`src/rtl/edge_gen_pkg.sv`:
```
// Shared types and helpers for the edge generator.
// Phase lengths use len-1 encoding in the down-counter.
package edge_gen_pkg;

  typedef enum logic [1:0] {
    IDLE = 2'd0,
    HIGH = 2'd1,
    LOW  = 2'd2
  } state_e;

  localparam int CNT_W_DEF  = 8;
  localparam int PCNT_W_DEF = 16;

  function automatic logic [31:0] len_m1(
    input logic [31:0] len
  );
    return (len == 32'd0) ? 32'd0 : len - 32'd1;
  endfunction

endpackage

```
`src/rtl/edge_gen_phase_cnt.sv`:
```
// Phase-length down-counter.
// Clear beats load, and load beats decrement.
module edge_gen_phase_cnt #(
  parameter int W = 8
) (
  input  logic         clk,
  input  logic         reset,
  input  logic         clr_i,
  input  logic         load_i,
  input  logic [W-1:0] val_i,
  input  logic         dec_i,
  output logic         zero_o
);

  logic [W-1:0] cnt_q;

  always_ff @(posedge clk or posedge reset) begin
    if (reset) begin
      cnt_q <= '0;
    end else if (clr_i) begin
      cnt_q <= '0;
    end else if (load_i) begin
      cnt_q <= val_i;
    end else if (dec_i) begin
      cnt_q <= cnt_q - W'(1);
    end
  end

  assign zero_o = (cnt_q == '0);

endmodule

```
`src/rtl/edge_generator.sv`:
```
// Queued pulse requests to a registered waveform.
// Exact high/low widths, with abort and a completed-pulse count.
module edge_generator
  import edge_gen_pkg::*;
#(
  parameter int CNT_W  = CNT_W_DEF,
  parameter int PCNT_W = PCNT_W_DEF
) (
  input  logic              clk,
  input  logic              reset,
  input  logic              req_valid,
  output logic              req_ready,
  input  logic [CNT_W-1:0]  req_high_len,
  input  logic [CNT_W-1:0]  req_low_len,
  input  logic              abort,
  output logic              signal_out,
  output logic              rise_strobe,
  output logic              fall_strobe,
  output logic              busy,
  output logic [PCNT_W-1:0] pulse_cnt
);

  state_e            state_q;
  logic              sig_q;
  logic              rise_q;
  logic              fall_q;
  logic [PCNT_W-1:0] pcnt_q;
  logic [CNT_W-1:0]  low_q;

  logic             cnt_zero;
  logic             cnt_clr;
  logic             cnt_load;
  logic             cnt_dec;
  logic [CNT_W-1:0] cnt_val;
  logic [CNT_W-1:0] hi_m1;
  logic [CNT_W-1:0] lo_m1;
  logic             active;
  logic             xfer;

  assign hi_m1 = CNT_W'(len_m1(32'(req_high_len)));
  assign lo_m1 = CNT_W'(len_m1(32'(req_low_len)));

  assign active    = (state_q != IDLE);
  assign req_ready = !abort &&
                     ((state_q == IDLE) ||
                      (state_q == LOW && cnt_zero));
  assign xfer      = req_valid && req_ready;

  assign cnt_clr  = abort && active;
  assign cnt_load = !cnt_clr &&
                    ((state_q == IDLE && xfer) ||
                     (state_q == HIGH && cnt_zero) ||
                     (state_q == LOW && cnt_zero && xfer));
  assign cnt_val  = (state_q == HIGH) ? low_q : hi_m1;
  assign cnt_dec  = !cnt_clr && active && !cnt_zero;

  edge_gen_phase_cnt #(
    .W(CNT_W)
  ) u_cnt (
    .clk    (clk),
    .reset  (reset),
    .clr_i  (cnt_clr),
    .load_i (cnt_load),
    .val_i  (cnt_val),
    .dec_i  (cnt_dec),
    .zero_o (cnt_zero)
  );

  always_ff @(posedge clk or posedge reset) begin
    if (reset) begin
      state_q <= IDLE;
      sig_q   <= 1'b0;
      rise_q  <= 1'b0;
      fall_q  <= 1'b0;
      pcnt_q  <= '0;
      low_q   <= '0;
    end else begin
      rise_q <= 1'b0;
      fall_q <= 1'b0;
      unique case (state_q)
        IDLE: begin
          if (xfer) begin
            state_q <= HIGH;
            sig_q   <= 1'b1;
            rise_q  <= 1'b1;
            low_q   <= lo_m1;
          end
        end
        HIGH: begin
          if (abort || cnt_zero) begin
            state_q <= abort ? IDLE : LOW;
            sig_q   <= 1'b0;
            fall_q  <= 1'b1;
          end
        end
        LOW: begin
          if (abort) begin
            state_q <= IDLE;
          end else if (cnt_zero) begin
            pcnt_q <= pcnt_q + PCNT_W'(1);
            if (xfer) begin
              // Back-to-back: the low phase just ended, rise now
              state_q <= HIGH;
              sig_q   <= 1'b1;
              rise_q  <= 1'b1;
              low_q   <= lo_m1;
            end else begin
              state_q <= IDLE;
            end
          end
        end
        default: begin
          state_q <= IDLE;
          sig_q   <= 1'b0;
        end
      endcase
    end
  end

  assign signal_out  = sig_q;
  assign rise_strobe = rise_q;
  assign fall_strobe = fall_q;
  assign busy        = active;
  assign pulse_cnt   = pcnt_q;

endmodule

```
`config.mk`:
```
export PLATFORM = ihp-sg13g2
export DESIGN_NAME = edge_generator
export DESIGN_NICKNAME = d
export VERILOG_FILES = /design/src/rtl/edge_gen_pkg.sv /design/src/rtl/edge_gen_phase_cnt.sv /design/src/rtl/edge_generator.sv
export SDC_FILE = /design/constraint.sdc
export NUM_CORES = 1
export LEC_CHECK = 0
export BUFFER_PORTS_ARGS = -buffer_cell sg13g2_buf_2
export CAP_MARGIN = 15
export CORE_UTILIZATION = 35
export CTS_CLUSTER_DIAMETER = 80
export DETAILED_ROUTE_END_ITERATION = 10
export SETUP_SLACK_MARGIN = 0.5
export SYNTH_ARGS = -nofsm -noshare
export SYNTH_HDL_FRONTEND = slang
export SYNTH_SLANG_ARGS = --single-unit
```
`constraint.sdc`:
```
create_clock -name clk -period 3.8 [get_ports clk]
set_clock_uncertainty 0.2 [all_clocks]
set_input_delay 0.57 -clock clk [delete_from_list [all_inputs] [get_ports clk]]
set_output_delay 0.57 -clock clk [all_outputs]
set_load 0.05 [all_outputs]
```
==> flow_summary.json, run 1 <==
{
  "run_status": "finished, final reports clean",
  "post-synth-top-area-cell": "dfrbpq_1",
  "ios": 41,
  "worst-endpoint-required_ns": 3.03,
  "detailed_placement_hpwl_mm": 5.36,
  "worst_hold_path_type": "flip-flop to flip-flop",
  "first_pass_grt_wire_length_mm": 11.1,
  "htreeDepth": 3,
  "critical_path.max_fanout": 7,
  "netlist.area_leader.share": 0.473,
  "sw_frac_of_total": 0.232,
  "floorplan.initialDensity": 0.360,
  "worst-slew-pin-transition_ns": 0.501,
  "cts_root_buf": "buf_4",
  "synthTopCellsByCount": "dfrbpq_1, xnor2_1, nand3_1",
  "insertion_delay_to_the_later_sink_of_the_worst_skew_pair_ns": 0.23,
  "synth_cell_type_count": 30,
  "synthesis.instances": 234,
  "post_dp_cell_area_mm2": 0.00421,
  "area_growth_pct": 13.6,
  "fillerInstances": 680,
  "gp_congestion": 0.490,
  "cts-hold-fix-buffers": 0,
  "ir_worst_vdd_uv": 1920,
  "postSynth.topFlopCell": "dfrbpq_1",
  "drt_wl_total_mm": 6.85,
  "core-area_mm2": 0.0106,
  "tns_ns": 0,
  "power.static_leakage_nw": 407,
  "synth_nets": 254,
  "worstSetupPathType": "primary input to output pin",
  "slew_headroom": 0.800,
  "cts_repair_resize_count": 0,
  "share_comb_of_total_power": 0.192,
  "cts_buffer_depth": 2,
  "power_frac_clock": 0.175,
  "drv_fanout": 0,
  "final.period_utilization": 0.526,
  "internal_power_mw": 0.786,
  "switchingPower_mw": 0.237,
  "seq_cells_post_synth": 37,
  "diodes": 0,
  "num-nets-final": 310,
  "floorplan.die.width_um": 140,
  "post_synth_main_area_contributors": "dfrbpq_1, xnor2_1, nand3_1, a21o_1, o21ai_1",
  "cts_post_setup_buffers_inserted": 0,
  "vertical_die_dimension_um": 140,
  "first_global_vias": 1806,
  "first_pass_drt_iterations": 4,
  "mappedNetlistArea_mm2": 0.00383,
  "powerDensity_mw_per_mm2": 235,
  "count_of_final_setup_violators": 0,
  "period_minus_slack_ns": 2.00,
  "fp-row-count": 27,
  "routedWlPerCell_um": 23.5,
  "post-route-drc-count": 0,
  "worstSetupStartpointType": "primary input",
  "post-synth-top-count-cell": "dfrbpq_1",
  "grt_setup_unrepaired": "false",
  "route.vias.total": 1828,
  "first_iter_violations": 133,
  "grt.total_usage": 0.0508,
  "port_buffers": 40,
  "fin_area_mm2": 0.00435,
  "synth_sequential_area_ratio": 0.473,
  "grt_antenna_before_repair": 0,
  "wp_data_arrival_ns": 1.23,
  "synth.avg_cell_area_um2": 16.4,
  "die_area_mm2": 0.0195,
  "grt.overflow.total": 0,
  "n_tap_cell": 0,
  "clock_tree_from_tritoncts": "done",
  "finalPower_mw": 1.02,
  "report.final.slew_viol_count": 0,
  "grt_start_max_net_pins": 9,
  "cts_bufs_inserted": 9,
  "critPathCaptureType": "output pin",
  "routed_via_density": 6.28,
  "sequentialPowerShare": 0.634,
  "finalHoldViolations": 0,
  "achievable-frequency_mhz": 500,
  "num_clock_sinks": 37,
  "max-cap-violations": 0,
  "clk_pin_slew_worst_paths_ns": 0.04,
  "synth_warnings": 1,
  "post_route_cells_drive_above_1_share": 0.175,
  "ant_nets": 0
}
## per-stage QoR
step	util	cells	worst slack [ns]	hold slack, ns
floorplan	-	234	1.90	0.0632
global placement	0.396	279	1.77	0.0712
detailed placement	0.396	279	1.74	0.0819
CTS	0.410	291	1.79	0.0927
global route	0.410	291	1.70	0.109
finish	0.410	291	1.80	0.0853
## path summary, 6_finish.rpt
check | to | from | cells after the start | slack (ns)
max | req_ready | abort | 6 | 1.80
min | pulse_cnt[15] | pulse_cnt[15] | 1 | 0.09
max reg2reg | u_cnt.cnt_q[6] | u_cnt.cnt_q[0] | 6 | 2.11
min reg2reg | pulse_cnt[15] | pulse_cnt[15] | 1 | 0.09
max in group asynchronous | low_q[3] | reset | 5 | 2.39
min in group asynchronous | u_cnt.cnt_q[5] | reset | 3 | 0.58
## flip-flops by register name, indices dropped and copies added, names as in the netlist
name and cells:
pulse_cnt 16, low_q 8, u_cnt.cnt_q 8, state_q 2
fall_strobe 1, rise_strobe 1, signal_out 1
## logic make-up (layout without fill, tap and decap cells)
kind of cell / count (synthesis) / in the layout / synth area share
compound gates: 47 / 47 / 0.132
flops: 37 / 37 / 0.473
mux: 2 / 2 / 0.00947
buf+inv: 20 / 77 / 0.0388
simple gates: 105 / 105 / 0.259
xor+xnor: 23 / 23 / 0.0871
## layer usage
layer | vias up | wire (µm) | track usage
Metal1 | 977 | - | -
Metal2 | 808 | 3540 | 0.129
Metal3 | 43 | 3100 | 0.0790
Metal4 | 0 | 213 | 0.000958
Metal5 | - | 0 | 0
## area by class of cell
class	instances	area [µm²]	share of cell area
Clock buffer	9	131	0.0300
Clock inverter	3	16.3	0.00375
Multi-Input combinational cell	177	1870	0.430
Timing Repair Buffer	54	464	0.107
Sequential cell	37	1810	0.416
Inverter	11	59.9	0.0137
## worst max-delay path: stages
cell and delay [ns]:
buf_2 0.09, nand2b_1 0.12, nor2_1 0.12, nand2_1 0.11
o21ai_1 0.06, buf_2 0.16
## layout by cell type, fill, tap and decap left out
| master | Yosys | final |
|---|---|---|
| buf_2 | 4 | 40 |
| dfrbpq_1 | 37 | 37 |
| xnor2_1 | 19 | 19 |
| nand3_1 | 18 | 18 |
| nand2_1 | 15 | 15 |
| o21ai_1 | 15 | 15 |
| inv_1 | 11 | 14 |
| buf_1 | 4 | 14 |
| nor3_1 | 12 | 12 |
| nor2_1 | 11 | 11 |
| a21o_1 | 11 | 11 |
| nand2b_1 | 10 | 10 |
| nor2b_1 | 10 | 10 |
| a22oi_1 | 10 | 10 |
| buf_4 | 0 | 9 |
| nor4_1 | 8 | 8 |
| a21oi_1 | 7 | 7 |
| or4_1 | 5 | 5 |
| and4_1 | 4 | 4 |
| xor2_1 | 4 | 4 |
| a221oi_1 | 4 | 4 |
| nand4_1 | 2 | 2 |
| and2_1 | 2 | 2 |
| nand3b_1 | 2 | 2 |
| or3_1 | 2 | 2 |
| mux2_1 | 2 | 2 |
| nor2_2 | 1 | 1 |
| nand2_2 | 1 | 1 |
| or2_1 | 1 | 1 |
| and3_1 | 1 | 1 |
## power groups by stage
| stage | clock (mW) | sequential, mW | combinational (mW) |
|---|---|---|---|
| floorplan | 0 | 0.653 | 0.148 |
| global placement | 0 | 0.654 | 0.194 |
| detailed placement | 0 | 0.655 | 0.196 |
| CTS | 0.186 | 0.648 | 0.197 |
| global route | 0.205 | 0.654 | 0.218 |
| finish | 0.179 | 0.649 | 0.196 |
Note: power is estimated with default switching activity, not from simulation.
==> run 2: changes to the inputs <==
==> constraint.sdc (replaced) <==
create_clock -name clk -period 2.08 [get_ports clk]
set_clock_uncertainty 0.2 [all_clocks]
set_input_delay 0.312 -clock clk [delete_from_list [all_inputs] [get_ports clk]]
set_output_delay 0.312 -clock clk [all_outputs]
set_load 0.05 [all_outputs]
==> flow_summary.json, run 2 (synthesized netlist as in run 1, its figures left out) <==
{
  "run_status": "finished, final reports clean",
  "critical_path.max_stage_delay_ns": 0.24,
  "post-place-ws_ns": 0.324,
  "first_pass_grt_wire_length_mm": 11.3,
  "ant_nets": 0,
  "htreeDepth": 3,
  "count_of_final_setup_violators": 0,
  "most-common-layout-cells": "buf_2, buf_1, dfrbpq_1",
  "num-nets-final": 337,
  "crit_path_cell_trace": "or4_1, nor2_2, nand2_2, o21ai_1, buf_4",
  "ir_worst_vdd_uv": 2910,
  "period_minus_slack_ns": 1.56,
  "routed_via_density": 6.04,
  "detailroute.wirelength.metal3_mm": 3.19,
  "largest_register_ff_count": 16,
  "powerDensity_mw_per_mm2": 420,
  "wl_metal4_um": 189,
  "seqCellArea_mm2": 0.00183,
  "cts_buffer_depth": 2,
  "insertion_delay_to_the_later_sink_of_the_worst_skew_pair_ns": 0.23,
  "grt_start_max_net_pins": 9,
  "worstSetupPathType": "flip-flop to output pin",
  "drt_wl_total_mm": 7.02,
  "post-route-drc-count": 0,
  "finalHoldViolations": 0,
  "layout_setup_ws_ns": 0.518,
  "worstSetupStartpointType": "flip-flop",
  "worst_hold_path_type": "primary input to flip-flop",
  "detail_route.wirelength.metal2_mm": 3.64,
  "floorplan.initialDensity": 0.360,
  "hold_depth": 2,
  "tns_ns": 0,
  "final.period_utilization": 0.751,
  "floorplan.die.width_um": 140,
  "detailed_placement_hpwl_mm": 5.26,
  "die_area_mm2": 0.0195,
  "num_clock_sinks": 37,
  "grt_setup_unrepaired": "true",
  "ios": 41,
  "drv_fanout": 0,
  "worst-slew-pin-transition_ns": 0.334,
  "routedWlPerCell_um": 22.1,
  "post_route_cells_drive_above_1_share": 0.223,
  "max-cap-violations": 0,
  "layout_commonest_cell": "buf_2",
  "core-area_mm2": 0.0106,
  "diodes": 0,
  "gp_congestion": 0.520,
  "achievable-frequency_mhz": 640,
  "multi_input_area_mm2": 0.00190,
  "route.vias.total": 1921,
  "fillerInstances": 670,
  "fp-row-count": 27,
  "grt_antenna_before_repair": 0,
  "critPathCaptureType": "output pin",
  "report.final.slew_viol_count": 0,
  "critical_path.max_fanout": 3,
  "cts_bufs_inserted": 9,
  "wp_data_arrival_ns": 1.05,
  "clk_pin_slew_worst_paths_ns": 0.05,
  "area_growth_pct": 20.6,
  "worst_r2r_path_depth": 6,
  "grt.total_usage": 0.0515,
  "worst-endpoint-required_ns": 1.57,
  "crit_slowest_cell": "or4_1",
  "first_global_vias": 1856,
  "vertical_die_dimension_um": 140,
  "reg2reg_setup_slack_ns": 0.54,
  "n_tap_cell": 0,
  "first_iter_violations": 143,
  "slew_headroom": 0.867,
  "grt.overflow.total": 0,
  "clock_tree_from_tritoncts": "done",
  "cts_root_buf": "buf_4",
  "first_pass_drt_iterations": 4,
  "power.static_leakage_nw": 394,
  "port_buffers": 40
}
## run 2: worst max-delay path, delay by kind of cell (launching register included)
kind	cells	cell delay (ns)
AND/OR/NAND/NOR	3	0.41
flip-flops	1	0.20
buffers and inverters	1	0.15
AO/OA/AOI/OAI	1	0.05
## run 2: metal layers
layer	global-route usage	vias to the layer above	share of wire
Metal1	-	1034	-
Metal2	0.126	851	0.52
Metal3	0.0844	36	0.45
Metal4	0.000719	0	0.027
Metal5	0	-	0
## run 2: stage by stage
step | power [mW] | instances | hold WS (ns) | area [µm²] | utilization
floorplan | 1.46 | 234 | 0.0632 | 3840 | -
global placement | 1.55 | 278 | 0.0708 | 4210 | 0.396
detailed placement | 1.55 | 278 | 0.0733 | 4210 | 0.396
CTS | 1.90 | 301 | 0.0361 | 4460 | 0.419
global route | 2.04 | 318 | 0.0298 | 4620 | 0.435
finish | 1.94 | 318 | 0.0453 | 4620 | 0.435
## run 2: area by class of cell
type,instances,area share
flip-flops and latches,37,0.395
clock buffers,9,0.0283
repair buffers,81,0.149
multi-input cells,177,0.411
clock inverters,3,0.00353
inverters,11,0.0130
## run 2: worst paths after layout
check	startpoint	end
hold / removal	abort	state_q[1]
min in group asynchronous	reset	u_cnt.cnt_q[6]
max in group asynchronous	reset	pulse_cnt[13]
hold reg to reg	pulse_cnt[15]	pulse_cnt[15]
setup reg to reg	u_cnt.cnt_q[0]	u_cnt.cnt_q[6]
setup / recovery	u_cnt.cnt_q[5]	req_ready
## run 2: what timing repair did
action | in CTS | in global routing
hold buffers | 0 | 0
pin swaps | 6 | 10
setup buffers | 11 | 17
gates resized for setup | 3 | 15
endpoints found under the setup margin | 10 | 19
## run 2: power by group
| group | switching (mW) | total, mW | internal, mW |
|---|---|---|---|
| registers | 0.0618 | 1.19 | 1.13 |
| clock network | 0.165 | 0.328 | 0.163 |
| logic | 0.227 | 0.420 | 0.193 |
==> run 3: changes to the inputs <==
==> constraint.sdc (replaced) <==
create_clock -name clk -period 1.6 [get_ports clk]
set_clock_uncertainty 0.2 [all_clocks]
set_input_delay 0.24 -clock clk [delete_from_list [all_inputs] [get_ports clk]]
set_output_delay 0.24 -clock clk [all_outputs]
set_load 0.05 [all_outputs]
==> flow_summary.json, run 3 (synthesized netlist as in run 1, its figures left out) <==
{
  "gp_congestion": 0.529,
  "critical_path.max_stage_delay_ns": 0.24,
  "ios": 41,
  "cp_common_cell": "buf_2",
  "fp-row-count": 27,
  "die_area_mm2": 0.0195,
  "placed_cells_incl_taps": 293,
  "finish.cell_count_without_fillers": 353,
  "detailroute.wirelength.metal3_mm": 3.32,
  "finalHoldViolations": 0,
  "ant_nets": 0,
  "clk_pin_slew_worst_paths_ns": 0.05,
  "crit_path_cell_trace": "or4_1, buf_2, buf_2, o21ai_1, nand2_2, buf_8, buf_16, a21o_1",
  "period_minus_slack_ns": 1.52,
  "powerDensity_mw_per_mm2": 517,
  "postLayoutCoreUtil": 0.494,
  "htreeDepth": 3,
  "first_pass_drt_iterations": 4,
  "first_pass_grt_wire_length_mm": 12.2,
  "internal_power_mw": 2.06,
  "holdWs_ns": 0.0268,
  "port_buffers": 40,
  "run_status": "finished, final reports clean",
  "detailed_placement_hpwl_mm": 5.46,
  "sw_frac_of_total": 0.240,
  "worstSetupPathType": "flip-flop to flip-flop",
  "cts_buffer_depth": 2,
  "worst-slew-pin-transition_ns": 0.318,
  "count_of_final_setup_violators": 0,
  "post_route_cells_drive_above_1_share": 0.323,
  "vertical_die_dimension_um": 140,
  "finalPower_mw": 2.72,
  "insertion_delay_to_the_later_sink_of_the_worst_skew_pair_ns": 0.22,
  "detail_route.wirelength.metal2_mm": 4.23,
  "first_global_vias": 1975,
  "floorplan.initialDensity": 0.360,
  "worstSetupStartpointType": "flip-flop",
  "cts_root_buf": "buf_4",
  "area_growth_pct": 37.1,
  "num-nets-final": 368,
  "wl_metal4_um": 428,
  "final.period_utilization": 0.947,
  "path_delay_family": "buffers and inverters",
  "diodes": 0,
  "layout_commonest_cell": "buf_1",
  "power.static_leakage_nw": 366,
  "worstPathBufferInverterCount": 4,
  "num_clock_sinks": 37,
  "routedWlPerCell_um": 22.6,
  "cts_bufs_inserted": 9,
  "wp_data_arrival_ns": 1.42,
  "crit_slowest_cell": "or4_1",
  "report.final.slew_viol_count": 0,
  "route.vias.total": 2029,
  "drv_fanout": 0,
  "critical_path.max_fanout": 8,
  "drt_wl_total_mm": 7.97,
  "core-area_mm2": 0.0106,
  "cts-hold-fix-buffers": 0,
  "grt_setup_unrepaired": "true",
  "ir_worst_vdd_uv": 4000,
  "grt.overflow.total": 0,
  "tns_ns": 0,
  "post-route-drc-count": 0,
  "achievable-frequency_mhz": 660,
  "power_frac_clock": 0.167,
  "routed_via_density": 5.75,
  "switchingPower_mw": 0.653,
  "critPathCaptureType": "flip-flop",
  "most-common-layout-cells": "buf_1, buf_2, dfrbpq_1",
  "first_iter_violations": 142,
  "clock_tree_from_tritoncts": "done",
  "worst_hold_path_type": "primary input to flip-flop",
  "share_comb_of_total_power": 0.266,
  "grt_start_max_net_pins": 9,
  "worst-endpoint-required_ns": 1.51,
  "largest_register_ff_count": 16,
  "sequentialPowerShare": 0.566,
  "grt_antenna_before_repair": 0,
  "max-cap-violations": 0,
  "slew_headroom": 0.873,
  "grt.total_usage": 0.0544,
  "floorplan.die.width_um": 140,
  "n_tap_cell": 0
}
[run 3: changes by cell type in the layout (fill, tap and decap cells not counted), sizes merged]
| cell | before | now |
|---|---|---|
| buf | 90 | 125 |
[run 3: path summary, 6_finish.rpt]
kind | startpoint | endpoint | slack [ns] | cells after the start
worst max register to register | u_cnt.cnt_q[0] | low_q[5] | 0.08 | 8
worst min-delay path | req_low_len[7] | low_q[7] | 0.03 | 3
worst max-delay path | u_cnt.cnt_q[0] | low_q[5] | 0.08 | 8
min in group asynchronous | reset | low_q[3] | 0.09 | 2
max in group asynchronous | reset | u_cnt.cnt_q[6] | 0.72 | 4
worst min register to register | pulse_cnt[15] | pulse_cnt[15] | 0.08 | 1
[run 3: area by class of cell]
cell class	instances	area, µm²
clock buffers	13	160
inverters	11	67.1
fillers	638	5380
repair buffers	112	1160
multi-input cells	177	2010
clock inverters	3	16.3
flip-flops and latches	37	1840
[run 3: metal layers]
layer   vias up  track usage  share of wire
Metal3       63       0.0815           0.42
Metal5        -            0              0
Metal1     1104            -              -
Metal2      862        0.141           0.53
Metal4        0      0.00311          0.054
[run 3: power by group through the flow]
stage                     logic (mW)  registers (mW)  clock network (mW)
final                          0.722            1.54               0.455
after global routing           0.777            1.55               0.505
after CTS                      0.647            1.54               0.467
after detailed placement       0.509            1.55                   0
after global placement         0.505            1.55                   0
after floorplan                0.369            1.55                   0
[run 3: repair_timing]
action,in CTS,in global routing
resized for setup,43,16
setup buffers,37,7
pin swaps,18,6
endpoints found under the setup margin,38,42
[run 3: metrics by stage]
stage               instance area (µm²)  worst slack [ns]
finish                             5250            0.0845
detailed placement                 4390             0.112
floorplan                          3940             0.171
global placement                   4390             0.133
CTS                                5120             0.146
global route                       5250            0.0257
[run 3: worst min-delay path: cells and delay by family]
family                 cells  cell delay [ns]
buffers and inverters      1             0.07
AOI/OAI and AO/OA          2             0.10
